--- src/rtl/imem_fetch_ctrl_if.sv ---
// Requester-side and ROM-side signals of the instruction fetch sequencer.
// The controller uses the slave modport. Requesters and the ROM use the master modport.
interface imem_fetch_ctrl_if #(
  parameter int ADDRESS_WIDTH        = 32,
  parameter int DATA_WIDTH           = 32,
  parameter int ACTUAL_ADDRESS_WIDTH = 16
);
  logic                            fetch_req_i;
  logic [ADDRESS_WIDTH-1:0]        fetch_addr_i;
  logic                            fetch_rdy_o;
  logic                            fetch_valid_o;
  logic [DATA_WIDTH-1:0]           fetch_data_o;

  logic                            dbg_req_i;
  logic [ADDRESS_WIDTH-1:0]        dbg_addr_i;
  logic                            dbg_rdy_o;
  logic                            dbg_valid_o;
  logic [DATA_WIDTH-1:0]           dbg_data_o;

  logic                            mem_en_o;
  logic [ACTUAL_ADDRESS_WIDTH-1:0] mem_addr_o;
  logic [7:0]                      mem_rd_i;

  modport slave (
    input  fetch_req_i, fetch_addr_i, dbg_req_i, dbg_addr_i, mem_rd_i,
    output fetch_rdy_o, fetch_valid_o, fetch_data_o,
    output dbg_rdy_o, dbg_valid_o, dbg_data_o,
    output mem_en_o, mem_addr_o
  );

  modport master (
    output fetch_req_i, fetch_addr_i, dbg_req_i, dbg_addr_i, mem_rd_i,
    input  fetch_rdy_o, fetch_valid_o, fetch_data_o,
    input  dbg_rdy_o, dbg_valid_o, dbg_data_o,
    input  mem_en_o, mem_addr_o
  );
endinterface

--- src/rtl/imem_fetch_ctrl.sv ---
// Round-robin arbiter and 4-beat byte sequencer in front of the byte-wide instruction ROM.
// Returns one big-endian 32-bit word per accepted request.
module imem_fetch_ctrl #(
  parameter int ADDRESS_WIDTH        = 32,
  parameter int DATA_WIDTH           = 32,
  parameter int ACTUAL_ADDRESS_WIDTH = 16
) (
  input logic              clk,
  input logic              rst,
  imem_fetch_ctrl_if.slave bus
);

  typedef enum logic [1:0] {
    IDLE,
    ISSUE,
    DRAIN,
    DONE
  } state_t;

  state_t                          state;
  state_t                          state_nxt;
  logic [1:0]                      beat;
  logic                            owner_dbg;
  logic                            last_dbg;
  logic [ACTUAL_ADDRESS_WIDTH-1:0] mem_addr;
  logic [DATA_WIDTH-1:0]           word;
  logic [DATA_WIDTH-1:0]           fetch_data;
  logic [DATA_WIDTH-1:0]           dbg_data;
  logic [DATA_WIDTH-1:0]           word_done;

  logic grant_fetch;
  logic grant_dbg;
  logic accept;
  logic mem_en;
  logic fetch_valid;
  logic dbg_valid;
  logic capture;

  function automatic logic [ACTUAL_ADDRESS_WIDTH-1:0] fold(input logic [ADDRESS_WIDTH-1:0] a);
    logic [15:0] hi;
    logic [15:0] lo;
    logic [15:0] sum;
    hi  = a[31:16];
    lo  = a[15:0];
    sum = hi + lo;
    return ACTUAL_ADDRESS_WIDTH'(sum);
  endfunction

  // State register
  always_ff @(posedge clk) begin
    if (rst) begin
      state <= IDLE;
    end else begin
      state <= state_nxt;
    end
  end

  // Next-state logic
  always_comb begin
    state_nxt = state;
    case (state)
      IDLE:    if (accept) state_nxt = ISSUE;
      ISSUE:   if (beat == 2'd3) state_nxt = DRAIN;
      DRAIN:   state_nxt = DONE;
      DONE:    state_nxt = IDLE;
      default: state_nxt = IDLE;
    endcase
  end

  // Output logic. Strobes are held low while rst is asserted, so a reset cycle never shows a grant or a pulse.
  always_comb begin
    grant_fetch = 1'b0;
    grant_dbg   = 1'b0;
    mem_en      = 1'b0;
    fetch_valid = 1'b0;
    dbg_valid   = 1'b0;
    if (!rst) begin
      case (state)
        IDLE: begin
          grant_fetch = bus.fetch_req_i & (~bus.dbg_req_i | last_dbg);
          grant_dbg   = bus.dbg_req_i & (~bus.fetch_req_i | ~last_dbg);
        end
        ISSUE:   mem_en = 1'b1;
        DONE: begin
          fetch_valid = ~owner_dbg;
          dbg_valid   = owner_dbg;
        end
        default: ;
      endcase
    end
  end

  assign accept = grant_fetch | grant_dbg;

  // Read data trails the strobe by one cycle, so beats 1..3 and DRAIN each capture the previous beat's byte.
  assign capture   = ((state == ISSUE) && (beat != 2'd0)) || (state == DRAIN);
  assign word_done = {word[DATA_WIDTH-9:0], bus.mem_rd_i};

  // Datapath: owner, address sequencing, and byte assembly
  always_ff @(posedge clk) begin
    if (rst) begin
      beat       <= '0;
      owner_dbg  <= 1'b0;
      last_dbg   <= 1'b1;
      mem_addr   <= '0;
      word       <= '0;
      fetch_data <= '0;
      dbg_data   <= '0;
    end else begin
      if (accept) begin
        owner_dbg <= grant_dbg;
        last_dbg  <= grant_dbg;
        mem_addr  <= fold(grant_dbg ? bus.dbg_addr_i : bus.fetch_addr_i);
        beat      <= '0;
      end
      if (state == ISSUE) begin
        beat <= beat + 2'd1;
        if (beat != 2'd3) begin
          mem_addr <= mem_addr + 1'b1;
        end
      end
      if (capture) begin
        word <= word_done;
      end
      // Completed word is written straight to the owner's register at the end of DRAIN, so it is final in DONE.
      if (state == DRAIN) begin
        if (owner_dbg) begin
          dbg_data <= word_done;
        end else begin
          fetch_data <= word_done;
        end
      end
    end
  end

  assign bus.fetch_rdy_o   = grant_fetch;
  assign bus.dbg_rdy_o     = grant_dbg;
  assign bus.fetch_valid_o = fetch_valid;
  assign bus.dbg_valid_o   = dbg_valid;
  assign bus.fetch_data_o  = fetch_data;
  assign bus.dbg_data_o    = dbg_data;
  assign bus.mem_en_o      = mem_en;
  assign bus.mem_addr_o    = mem_addr;

endmodule

--- src/flat_wrapper.sv ---
// flat-port wrapper written by rule: the top's interface ports become plain ports
module imem_fetch_ctrl_flat 
#(
  parameter int ADDRESS_WIDTH        = 32,
  parameter int DATA_WIDTH           = 32,
  parameter int ACTUAL_ADDRESS_WIDTH = 16
)
  (clk, rst, bus_fetch_req_i, bus_fetch_addr_i, bus_dbg_req_i, bus_dbg_addr_i, bus_mem_rd_i, bus_fetch_rdy_o, bus_fetch_valid_o, bus_fetch_data_o, bus_dbg_rdy_o, bus_dbg_valid_o, bus_dbg_data_o, bus_mem_en_o, bus_mem_addr_o);
  imem_fetch_ctrl_if #(.ADDRESS_WIDTH(ADDRESS_WIDTH), .DATA_WIDTH(DATA_WIDTH), .ACTUAL_ADDRESS_WIDTH(ACTUAL_ADDRESS_WIDTH)) bus_i ();
  input logic clk;
  input logic rst;
  input wire logic [$bits(bus_i.fetch_req_i)-1:0] bus_fetch_req_i;
  input wire logic [$bits(bus_i.fetch_addr_i)-1:0] bus_fetch_addr_i;
  input wire logic [$bits(bus_i.dbg_req_i)-1:0] bus_dbg_req_i;
  input wire logic [$bits(bus_i.dbg_addr_i)-1:0] bus_dbg_addr_i;
  input wire logic [$bits(bus_i.mem_rd_i)-1:0] bus_mem_rd_i;
  output wire logic [$bits(bus_i.fetch_rdy_o)-1:0] bus_fetch_rdy_o;
  output wire logic [$bits(bus_i.fetch_valid_o)-1:0] bus_fetch_valid_o;
  output wire logic [$bits(bus_i.fetch_data_o)-1:0] bus_fetch_data_o;
  output wire logic [$bits(bus_i.dbg_rdy_o)-1:0] bus_dbg_rdy_o;
  output wire logic [$bits(bus_i.dbg_valid_o)-1:0] bus_dbg_valid_o;
  output wire logic [$bits(bus_i.dbg_data_o)-1:0] bus_dbg_data_o;
  output wire logic [$bits(bus_i.mem_en_o)-1:0] bus_mem_en_o;
  output wire logic [$bits(bus_i.mem_addr_o)-1:0] bus_mem_addr_o;
  assign bus_i.fetch_req_i = bus_fetch_req_i;
  assign bus_i.fetch_addr_i = bus_fetch_addr_i;
  assign bus_i.dbg_req_i = bus_dbg_req_i;
  assign bus_i.dbg_addr_i = bus_dbg_addr_i;
  assign bus_i.mem_rd_i = bus_mem_rd_i;
  assign bus_fetch_rdy_o = bus_i.fetch_rdy_o;
  assign bus_fetch_valid_o = bus_i.fetch_valid_o;
  assign bus_fetch_data_o = bus_i.fetch_data_o;
  assign bus_dbg_rdy_o = bus_i.dbg_rdy_o;
  assign bus_dbg_valid_o = bus_i.dbg_valid_o;
  assign bus_dbg_data_o = bus_i.dbg_data_o;
  assign bus_mem_en_o = bus_i.mem_en_o;
  assign bus_mem_addr_o = bus_i.mem_addr_o;
  imem_fetch_ctrl #(.ADDRESS_WIDTH(ADDRESS_WIDTH), .DATA_WIDTH(DATA_WIDTH), .ACTUAL_ADDRESS_WIDTH(ACTUAL_ADDRESS_WIDTH)) u_core (.clk(clk), .rst(rst), .bus(bus_i));
endmodule
--- config.mk ---
export PLATFORM = asap7
export DESIGN_NAME = imem_fetch_ctrl_flat
export DESIGN_NICKNAME = d
export VERILOG_FILES = /design/src/rtl/imem_fetch_ctrl_if.sv /design/src/rtl/imem_fetch_ctrl.sv /design/src/flat_wrapper.sv
export SDC_FILE = /design/constraint.sdc
export NUM_CORES = 1
export LEC_CHECK = 0
export ABC_AREA = 0
export BUFFER_PORTS_ARGS = -buffer_cell BUFx2_ASAP7_75t_R
export CAP_MARGIN = 15
export CORE_ASPECT_RATIO = 1.25
export CORE_MARGIN = 1
export CORE_UTILIZATION = 40
export CORNER = TC
export CTS_BUF_LIST = BUFx4_ASAP7_75t_R
export DETAILED_ROUTE_END_ITERATION = 7
export PLACE_DENSITY_LB_ADDON = 0.25
export SLEW_MARGIN = 15
export SYNTH_ARGS = -nofsm -noshare
export SYNTH_HDL_FRONTEND = slang
export SYNTH_SLANG_ARGS = --single-unit
--- constraint.sdc ---
# times in ps, capacitances in fF
create_clock -name clk -period 380 [get_ports clk]
set_input_delay 19 -clock clk [delete_from_list [all_inputs] [get_ports clk]]
set_output_delay 19 -clock clk [all_outputs]
set_load 1 [all_outputs]
======== Word level (Yosys, flattened, before mapping) ========
Index checks and enable logic that the tools add are counted.
cells by class
  $add $sub $neg .......................... 3
  divide/modulo/power cells ............... 0
  shift-type cells ........................ 0
  reduce and logical (&&, ||, !) cells .... 8
  eq/ne operators ......................... 7
  order comparisons ....................... 0
  $mul .................................... 0
  bitwise gates (word level) .............. 9
  muxes and demuxes ....................... 19
operators with widths
  cell                   count
  $mux 16                3
  $mux 32                1
  $add 16x1->16 const B  1
  $add 16x16->16         1
  $mux 1                 10
  $mux 2                 4
  $pmux 2 s4             1
  $eq 2x2->1 const B     3
  $reduce_and 2->1       3
  $ne 2x1->1 const B     2
  $not 1->1              4
  $reduce_bool 2->1      2
  $or 1x1->1             3
  $add 2x1->2 const B    1
  $and 1x1->1            2
  $eq 2x1->1 const B     1
  $logic_not 2->1        1
  $ne 2x2->1 const B     1
  $logic_and 1x1->1      1
  $logic_or 1x1->1       1
storage, ports and cells
  flip-flop bits (word level) ............. 110
  memories kept ........................... 0
  output and inout bits ................... 85
  word-level logic and storage cells ...... 54
  bits in latches ......................... 0
  RAM bits ................................ 0
  memory bits (read-only) ................. 0
  input bits .............................. 76

======== Logic depth before layout (Yosys ltp) ========
Gate-level depths: netlist of the first run.
  depth after elaboration ................. 10
  mapped depth ............................ 12
  depth with buffers taken out ............ 10

======== Worst setup path before layout of the first run ========
No wires, ideal clock.
  path type ............................... register -> register
  start point ............................. register u_core.mem_addr[0] (netlist: u_core.bus.mem_addr_o[0])
  end point ............................... register u_core.mem_addr[15] (netlist: u_core.bus.mem_addr_o[15])
  buffers on the path ..................... 0
  period minus slack after synthesis ...... 426.3 ps
  stages on the path, launching flop included .. 10
  library setup time ...................... 6.5 ps
  data required time ...................... 373.5 ps
  path slack .............................. -46.3 ps
  arrival ................................. 419.8 ps
  path through ............................ DFFHQNx1 OR4x2 OR4x2 OR4x2 OR3x1 OR2x2 OR3x2 OA211x2 AO21x1 AO221x2
between the ends
  cells in the longest elaborated chain, start to end .. 3
ends and longest elaborated chain
  element                 RTL line                RTL
  start, declared         imem_fetch_ctrl.sv:25   logic [ACTUAL_ADDRESS_WIDTH-1:0] mem_addr;
  start signal, assigned  imem_fetch_ctrl.sv:113  mem_addr <= fold(grant_dbg ? bus.dbg_addr_i : bus.fetch_addr_i);
  start signal, assigned  imem_fetch_ctrl.sv:119  mem_addr <= mem_addr + 1'b1;
  $add 16x1->16           imem_fetch_ctrl.sv:119
  $mux 16                 imem_fetch_ctrl.sv:118  if (beat != 2'd3) begin
  $mux 16                 imem_fetch_ctrl.sv:116  if (state == ISSUE) begin
No other way between the ends.
A chain may end at the register's enable or synchronous reset.

======== Worst setup path after layout of the first run ========
Same ends and word-level chain as after synthesis.

==> results of run 1 <==
[synthesized netlist by cell type (2+ instances only)]
| library cell | n | area share, % |
|---|---|---|
| AND2x2 | 18 | 1.7 |
| AND3x1 | 29 | 2.7 |
| AND4x1 | 3 | 0.33 |
| AO21x1 | 60 | 5.6 |
| AO221x1 | 9 | 1.4 |
| AO32x1 | 2 | 0.25 |
| AOI211x1 | 5 | 0.93 |
| AOI21x1 | 11 | 1.4 |
| AOI221x1 | 2 | 0.44 |
| BUFx2 | 41 | 3.2 |
| BUFx3 | 3 | 0.28 |
| DFFHQNx1 | 110 | 34 |
| INVx1 | 112 | 5.2 |
| MAJx2 | 5 | 0.70 |
| NAND2x1 | 87 | 8.1 |
| NOR2x1 | 14 | 1.3 |
| OA211x2 | 121 | 15 |
| OA21x2 | 16 | 1.7 |
| OAI21x1 | 11 | 1.4 |
| OR2x2 | 22 | 2.1 |
| OR3x1 | 19 | 1.8 |
| OR4x1 | 3 | 0.33 |
| OR4x2 | 4 | 0.50 |
| XNOR2x2 | 13 | 2.2 |
| XOR2x2 | 31 | 5.3 |
[layout by cell type (no fill, tap or decap), drive strengths merged, types with 2 or more instances in the layout]
cell     netlist  routed
AND4           3       3
XOR2          31      31
OR4            7       7
AO21          60      60
AOI21         11      11
AO221         10      10
NAND2         87      87
AOI211         5       5
NOR2          14      14
OR3           20      20
DFFHQN       110     110
CKINVDC        0       4
BUF           46     233
OA211        121     121
XNOR2         13      13
AOI221         2       2
MAJ            5       5
AND2          19      19
INV          112     115
OR2           23      23
AO32           2       2
OA21          16      16
AND3          29      29
OAI21         11      11
[what timing repair did]
| item | CTS | global route |
|---|---|---|
| endpoints found under the setup margin | 2 | 5 |
| hold buffers | 17 | 0 |
| setup buffers | 3 | 5 |
| endpoints found under the hold margin | 9 | 0 |
| pin swaps | 2 | 8 |
| resized for setup | 0 | 2 |
| gates cloned | 0 | 1 |
[per-layer routing]
layer  up-vias  part of all wire [%]
M1        2993                     -
M2        3832                    39
M3         326                    51
M4          74                   7.8
M5           0                   2.8
M6           0                     0
M7           -                     0
[registers in the layout (all words and copies together) (netlist names)]
signal	flops
u_core.beat	2
u_core.last_dbg	1
u_core.owner_dbg	1
u_core.bus.dbg_data_o	32
u_core.bus.mem_addr_o	16
u_core.word	24
u_core.bus.fetch_data_o	32
u_core.state	2
[power groups by stage]
stage                     sequential (mW)  clock, mW  combinational, mW
after floorplan                     0.544          0              0.437
after global placement              0.554          0              0.564
after detailed placement            0.555          0              0.566
after CTS                           0.537      0.190              0.572
after global routing                0.541      0.200              0.606
final                               0.536      0.186              0.573
[worst max-delay path, stage by stage (launching register included)]
cell and delay [ps]:
DFFHQNx1 59, OR4x2 54, OR4x2 45, OR4x2 47
OR3x1 33, OR2x2 26, OR3x2 41, OA211x2 33
AO21x1 23, AO221x2 34
[worst min-delay path by stage]
stage,startpoint,to,slack [ps],cells after the start
final,rst,u_core.last_dbg,11,3
after global placement,bus_mem_rd_i[5],u_core.word[5],58,2
after CTS,rst,u_core.last_dbg,9,3
after global routing,rst,u_core.last_dbg,9,3
after floorplan,bus_mem_rd_i[0],u_core.word[0],38,1
after detailed placement,bus_mem_rd_i[1],u_core.word[1],58,2
[area by class of cell]
cell class	count	area, sq um
Clock buffer	9	0.919
Clock inverter	7	1.53
Fill cell	1292	119
Timing Repair Buffer	224	17.2
Inverter	112	4.94
Tap cell	126	3.67
Multi-Input combinational cell	495	53.4
Sequential cell	110	32.1
[cell families after synthesis]
family          after synthesis  share of synthesized area, %
fa+ha+maj                     5                         0.699
buf+inv                     158                          9.03
flops                       110                          34.2
compound gates              243                          29.2
xor+xnor                     44                          7.52
simple gates                203                          19.3
[stage by stage]
stage	power, mW	hold WS [ps]
5_1_grt	1.35	9.30
6_report	1.30	11.4
2_1_floorplan	0.981	38.4
3_5_place_dp	1.12	58.4
4_1_cts	1.30	8.73
3_3_place_gp	1.12	58.5
==> flow_summary.yaml, run 1 <==
drt:
  drcViolationCount: 0
  drt_pass1_iterations: 3
  num_vias: 7225
  wl_m3_mm: 1.04
  postRouteAntennaNets: 0
  m4_length_um: 160
  routedWlPerCell_um: 1.89
  routed_wl_mm: 2.04
  avgViaCountPerCell: 6.67
  wirelength_m2_um: 787
  dr.first_iter.drc_count: 176
global_routing:
  globalRoutem3Util_pct: 17.1
  grtUsagem4_pct: 2.61
  use_m2_pct: 17.7
  grt.total_usage_pct: 8.12
  grt.busiest_layer: "M2"
  grt_max_degree: 63
  first_global_vias: 6649
  grt_overflow: 0
  grt_pass1_wl_mm: 3.21
critical_path:
  reg2reg_from: "u_core.bus.mem_addr_o[0]"
  ff2ff_setup_slack_ps: -19
  cp_max_fo: 4
  critPathKind: "reg -> reg"
  critical_path_arrival_ps: 466
  crit_path_start_kind: "flop"
  crit_start: "u_core.bus.mem_addr_o[0]"
  r2r-end: "u_core.bus.mem_addr_o[15]"
  endpoint_kind: "flop"
  endpoint: "u_core.bus.mem_addr_o[15]"
  cp.required_ps: 447
  ff2ff_path_depth: 9
clocking:
  insertion_delay_ps: 70
  cts_tree: "done"
  cts.clk_slew.worst_paths_ps: 35
  cts_max_level: 3
  ctsLongestPathBuffers: 2
  cts_num_sinks: 110
  cts_buffers: 9
  cts-root-buf: "BUFx4"
run_status:
  violations: "negative setup slack"
  outcome: "complete, but fails checks"
die:
  core_region_area_sq_um: 232
  die_h_um: 19.1
  dieArea_sq_um: 300
  initial_core_util_pct: 40.4
  pin_count: 161
  rows: 63
  die_w_um: 15.7
synth:
  ys_warn_count: 1
  synthArstFlopShare_pct: 0
  ys.flop_type: "DFFHQNx1"
  synth_cells: 763
  ys_seq_area_share_pct: 34.2
  syn_area_per_cell_sq_um: 0.123
  syn-num-nets: 839
  synth_area_sq_um: 93.8
  ys_seq_elements: 110
  ys_types: 37
placement:
  dp_slack_ps: -24.4
  dpl.cell_count: 1041
  place_area_sq_um: 109
  dp_hpwl_mm: 1.57
  io_buffers: 160
  place_congestion: 0.545
timing:
  rsz0062_at_grt: "true"
  worst_clock_skew_ps: 6.80
  slew_headroom_pct: 50.2
  finalSetupViolations: 2
  tightest_slew_ps: 159
  worst_slack_ps: -18.6
  hold_viol_final: 0
  max_freq_mhz: 2510
  slew_viol_final: 0
  fin_crit_sh_pct: 105
  tns_ps: -24.4
  finalCriticalPeriod_ps: 399
cells_and_area:
  nNetsFinal: 1028
  utilization_pct: 48.9
  post-route-cell-area_sq_um: 114
  n_antenna_cell: 0
  drive_gt1_share_pct: 50.4
  syn2layout_area_growth_pct: 21.2
  instances_no_fill: 1083
pwr:
  irDropWorstVdd_uv: 3480
  switching_power_mw: 0.464
  p_clk_share_pct: 14.4
  p_comb_share_pct: 44.2
  p_int_mw: 0.832
  p_seq_share_pct: 41.4
  power_switching_share_pct: 35.8
  p_leak_nw: 106
  cellPowerDensity_nw_per_um2: 11400
min_path:
  hold_path_class: "in -> reg"
job:
  maxCapViolations: 0
Power figures use the tool's default switching activity.
==> inputs of run 2 (changes only) <==
Settings changed: CORE_UTILIZATION 40 to 51, GPL_TIMING_DRIVEN set to 0.
==> flow_summary.yaml, run 2 (synthesized netlist as in run 1, its figures left out) <==
die:
  die_w_um: 14.1
  core_region_area_sq_um: 180
  initial_core_util_pct: 52.2
  die_h_um: 17.2
  rows: 55
  dieArea_sq_um: 243
  pin_count: 161
cells_and_area:
  syn2layout_area_growth_pct: 21.3
  instances_no_fill: 1084
  layout_common_cells: "BUFx2 (212), OA211x2 (121), INVx1 (110), DFFHQNx1 (110), NAND2x1 (85)"
  fillers: 1050
  n_antenna_cell: 0
  nNetsFinal: 1046
  multi_input_area_sq_um: 53.5
  register_area_sq_um: 32.1
  utilization_pct: 63.3
  final_common_cell: "BUFx2"
  drive_gt1_share_pct: 51.5
clocking:
  ctsLongestPathBuffers: 2
  cts_tree: "done"
  cts.clk_slew.worst_paths_ps: 33
  cts_buffers: 9
  cts_max_level: 3
  cts_num_sinks: 110
  insertion_delay_ps: 67
  cts-root-buf: "BUFx4"
drt:
  routedWlPerCell_um: 1.92
  routed_wl_mm: 2.08
  drcViolationCount: 0
  drt_pass1_iterations: 4
  num_vias: 7386
  avgViaCountPerCell: 6.81
  postRouteAntennaNets: 0
  dr.first_iter.drc_count: 151
placement:
  dp_slack_ps: -58.4
  dpl.cell_count: 1033
  dp_hpwl_mm: 1.66
  io_buffers: 160
  place_congestion: 0.535
critical_path:
  ff2ff_path_depth: 9
  r2r-end: "u_core.bus.mem_addr_o[15]"
  reg2reg_from: "u_core.bus.mem_addr_o[2]"
  cp.required_ps: 446
  cp_max_fo: 4
  endpoint_kind: "flop"
  critical_path_arrival_ps: 464
  critPathKind: "reg -> reg"
  crit_path_start_kind: "flop"
  ff2ff_setup_slack_ps: -18
min_path:
  hp-start: "bus_dbg_addr_i[13]"
  hold_end: "u_core.bus.mem_addr_o[14]"
  whs_path_depth: 5
  hold_path_class: "in -> reg"
job:
  maxCapViolations: 0
global_routing:
  grt.total_usage_pct: 10.4
  grt_max_degree: 20
  first_global_vias: 6814
  grt_overflow: 0
  grt_pass1_wl_mm: 3.28
pwr:
  cellPowerDensity_nw_per_um2: 11500
  p_leak_nw: 107
  irDropWorstVdd_uv: 3620
  finalPower_mw: 1.30
run_status:
  outcome: "complete, but fails checks"
  violations: "negative setup slack"
timing:
  rsz0062_at_grt: "true"
  finalSetupViolations: 4
  finalCriticalPeriod_ps: 398
  slew_viol_final: 0
  worst_clock_skew_ps: 5.23
  fin_crit_sh_pct: 105
  slew_headroom_pct: 69.9
  worst_slack_ps: -18.1
  hold_viol_final: 0
  max_freq_mhz: 2510
  tightest_slew_ps: 96.3
-- run 2: cell type report --
cell class / count / share of cell area [%]
plain buffers: 46 / 3.33
repair buffers: 196 / 12.9
clock inverters: 6 / 0.590
clock buffers: 9 / 0.807
well taps: 110 / 2.82
flip-flops and latches: 110 / 28.2
multi-input cells: 495 / 47.1
inverters: 112 / 4.33
-- run 2: where the power goes --
part / internal [mW] / total [mW] / switching [mW]
combinational: 0.305 / 0.592 / 0.287
clock: 0.0542 / 0.178 / 0.123
sequential: 0.478 / 0.535 / 0.0563
-- run 2: repair_timing --
action / CTS / global route
hold endpoints to repair: 8 / 1
setup endpoints to repair: 19 / 14
pin swaps: 12 / 10
gates cloned: 0 / 0
hold buffers: 15 / 1
gates resized for setup: 8 / 2
setup buffers: 15 / 5
-- run 2: metal layers --
| metal | global-route usage (%) | vias to the layer above | wire length [um] |
|---|---|---|---|
| M2 | 21.3 | 3893 | 734 |
| M5 | 2.53 | 0 | 57 |
| M4 | 3.01 | 70 | 191 |
| M3 | 23.4 | 395 | 1100 |
| M1 | - | 3028 | - |
| M7 | 0 | - | 0 |
| M6 | 0 | 0 | 0 |
-- run 2: worst max-delay path, stage by stage, from the launching register on --
cell and delay, ps:
DFFHQNx1 61, OR4x2 50, OR4x2 47, OR4x2 50
OR3x1 32, OR2x2 28, OR3x2 39, OA211x2 33
AO21x1 23, AO221x2 34
-- run 2: metrics by stage --
step                      setup TNS, ps  hold slack (ps)  cell area [sq um]
after detailed placement           -714             58.8                109
after global placement             -726             58.3                109
final                             -43.5             14.5                114
after global routing               -106             13.6                114
after floorplan                   -69.2             38.4               94.0
after CTS                         -31.8             1.29                113
-- run 2: how the worst max path moves through the flow --
stage | startpoint | end | slack, ps | depth (start not counted)
6_report | u_core.bus.mem_addr_o[2] | u_core.bus.mem_addr_o[15] | -18 | 9
3_5_place_dp | u_core.state[0] | u_core.bus.mem_addr_o[4] | -58 | 12
5_1_grt | u_core.state[0] | u_core.bus.mem_addr_o[13] | -25 | 11
2_1_floorplan | u_core.bus.mem_addr_o[0] | u_core.bus.mem_addr_o[15] | -40 | 9
4_1_cts | u_core.bus.mem_addr_o[2] | u_core.bus.mem_addr_o[15] | -16 | 9
3_3_place_gp | u_core.state[0] | u_core.bus.mem_addr_o[4] | -59 | 12
==> inputs of run 3 (changes only) <==
Settings changed: PLACE_DENSITY set to 0.79, PLACE_DENSITY_LB_ADDON 0.25 to unset.
==> flow_summary.yaml, run 3 (synthesized netlist as in run 1, its figures left out) <==
run_status:
  outcome: "complete, but fails checks"
  violations: "negative setup slack"
min_path:
  hold_path_class: "in -> reg"
  hp-start: "bus_fetch_req_i"
placement:
  place_congestion: 0.550
  io_buffers: 160
  dp_hpwl_mm: 1.67
pwr:
  switching_power_mw: 0.467
  p_int_mw: 0.834
  p_leak_nw: 107
  power_switching_share_pct: 35.9
  p_clk_share_pct: 13.8
  p_comb_share_pct: 45.2
  irDropWorstVdd_uv: 3100
  p_seq_share_pct: 41.1
  cellPowerDensity_nw_per_um2: 11400
die:
  rows: 55
  pin_count: 161
  dieArea_sq_um: 243
  die_w_um: 14.1
  die_h_um: 17.2
  core_region_area_sq_um: 180
  initial_core_util_pct: 52.2
clocking:
  cts_tree: "done"
  cts_num_sinks: 110
  ctsLongestPathBuffers: 2
  insertion_delay_ps: 68
  cts-root-buf: "BUFx4"
  cts_max_level: 3
  cts_buffers: 9
  cts.clk_slew.worst_paths_ps: 33
critical_path:
  endpoint_kind: "flop"
  critPathKind: "reg -> reg"
  cp_slowest_cell: "DFFHQNx1"
  cp.required_ps: 447
  critPathMaxStageDelay_ps: 58
  crit_path_cell_trace: "BUFx6f > NAND2x2 > AOI211x1 > BUFx3 > AO221x1 > AO221x1 > OA211x2 > OA211x2 > OR2x6 > OA211x2 > AO221x2"
  crit_path_start_kind: "flop"
  cp.buffers_inverters: 2
  reg2reg_from: "u_core.state[0]"
  cp_max_fo: 6
  crit_start: "u_core.state[0]"
  critical_path_arrival_ps: 468
  path_common_cell: "OA211x2"
  path_delay_family: "compound AO/OA/AOI/OAI gates"
drt:
  avgViaCountPerCell: 6.84
  wirelength_m2_um: 741
  dr.first_iter.drc_count: 140
  drt_pass1_iterations: 4
  routedWlPerCell_um: 1.95
  routed_wl_mm: 2.11
  wl_m3_mm: 1.11
  postRouteAntennaNets: 0
  drcViolationCount: 0
  num_vias: 7408
  m4_length_um: 198
job:
  maxCapViolations: 0
timing:
  slew_viol_final: 0
  worst_clock_skew_ps: 5.38
  slew_headroom_pct: 69.1
  tightest_slew_ps: 99.0
  max_freq_mhz: 2500
  tns_ps: -55.5
  fin_crit_sh_pct: 105
  hold_viol_final: 0
  rsz0062_at_grt: "true"
  finalSetupViolations: 5
  finalCriticalPeriod_ps: 401
  worst_slack_ps: -20.6
  hold_ws_ps: 13.7
cells_and_area:
  drive_gt1_share_pct: 51.3
  n_antenna_cell: 0
  syn2layout_area_growth_pct: 21.2
  fillers: 1027
  nNetsFinal: 1044
  final_common_cell: "BUFx2"
  layout_common_cells: "BUFx2 (212), OA211x2 (121), INVx1 (111)"
global_routing:
  grt_pass1_wl_mm: 3.36
  grt_overflow: 0
  first_global_vias: 6955
  grt.total_usage_pct: 10.6
  grt_max_degree: 20
==> run 3: cell types whose count changed in the layout (fill, tap and decap cells not counted) <==
cell	before	now
INVx6	0	1
INVx8	2	1
INVx4	2	0
INVx2	2	3
BUFx6f	4	3
BUFx3	24	22
CKINVDCx5p33	0	1
NOR2x1	13	14
INVx1	110	111
==> run 3: per-layer routing <==
layer	GRT usage [%]	share of wire, %
M4	3.24	9.4
M3	23.5	53
M6	0	0
M5	2.66	2.7
M2	21.9	35
M7	0	0
==> run 3: per-stage QoR <==
step / setup WS (ps) / power (mW) / instance area [sq um] / cells / util (%)
floorplan: -39.8 / 0.981 / 94.0 / 763 / -
global placement: -58.0 / 1.11 / 109 / 1033 / 60.6
detailed placement: -60.3 / 1.11 / 109 / 1033 / 60.6
CTS: -19.5 / 1.30 / 113 / 1077 / 63.0
global route: -23.7 / 1.35 / 114 / 1083 / 63.3
finish: -20.6 / 1.30 / 114 / 1083 / 63.3
==> run 3: cell type report <==
cell class / instances / area (sq um) / area share, %
timing repair buffer: 193 / 14.3 / 12.6
clock inverter: 7 / 0.904 / 0.795
sequential: 110 / 32.1 / 28.2
buffer: 46 / 3.79 / 3.33
clock buffer: 9 / 0.919 / 0.808
inverter: 112 / 4.91 / 4.32
multi-input combinational: 496 / 53.6 / 47.1
tap: 110 / 3.21 / 2.82
==> run 3: worst paths after layout <==
| check | cells after the start | slack, ps | endpoint |
|---|---|---|---|
| max | 11 | -21 | u_core.bus.mem_addr_o[15] |
| min | 4 | 14 | u_core.owner_dbg |
| max reg2reg | 11 | -21 | u_core.bus.mem_addr_o[15] |
| min reg2reg | 2 | 71 | u_core.bus.mem_addr_o[13] |
==> run 3: what timing repair did <==
| action | 4_1_cts | 5_1_grt |
|---|---|---|
| hold endpoints to repair | 8 | 0 |
| setup buffers | 11 | 6 |
| hold buffers | 16 | 0 |
| cloned | 1 | 0 |
| endpoints found under the setup margin | 19 | 17 |
| resized for setup | 6 | 3 |
| pin swaps | 12 | 10 |
==> run 3: power by group through the flow <==
stage / combinational, mW / sequential (mW) / clock, mW
floorplan: 0.437 / 0.544 / 0
global placement: 0.554 / 0.553 / 0
detailed placement: 0.559 / 0.553 / 0
CTS: 0.583 / 0.534 / 0.180
global route: 0.618 / 0.538 / 0.189
finish: 0.588 / 0.534 / 0.179
==> run 3: worst reg2reg max path: cells and delay by family, from the launching register on <==
| kind | cells | stage delay [ps] |
|---|---|---|
| DFF | 1 | 58 |
| AOI/OAI and AO/OA | 7 | 242 |
| and+or+nand+nor | 2 | 43 |
| buffers and inverters | 2 | 57 |
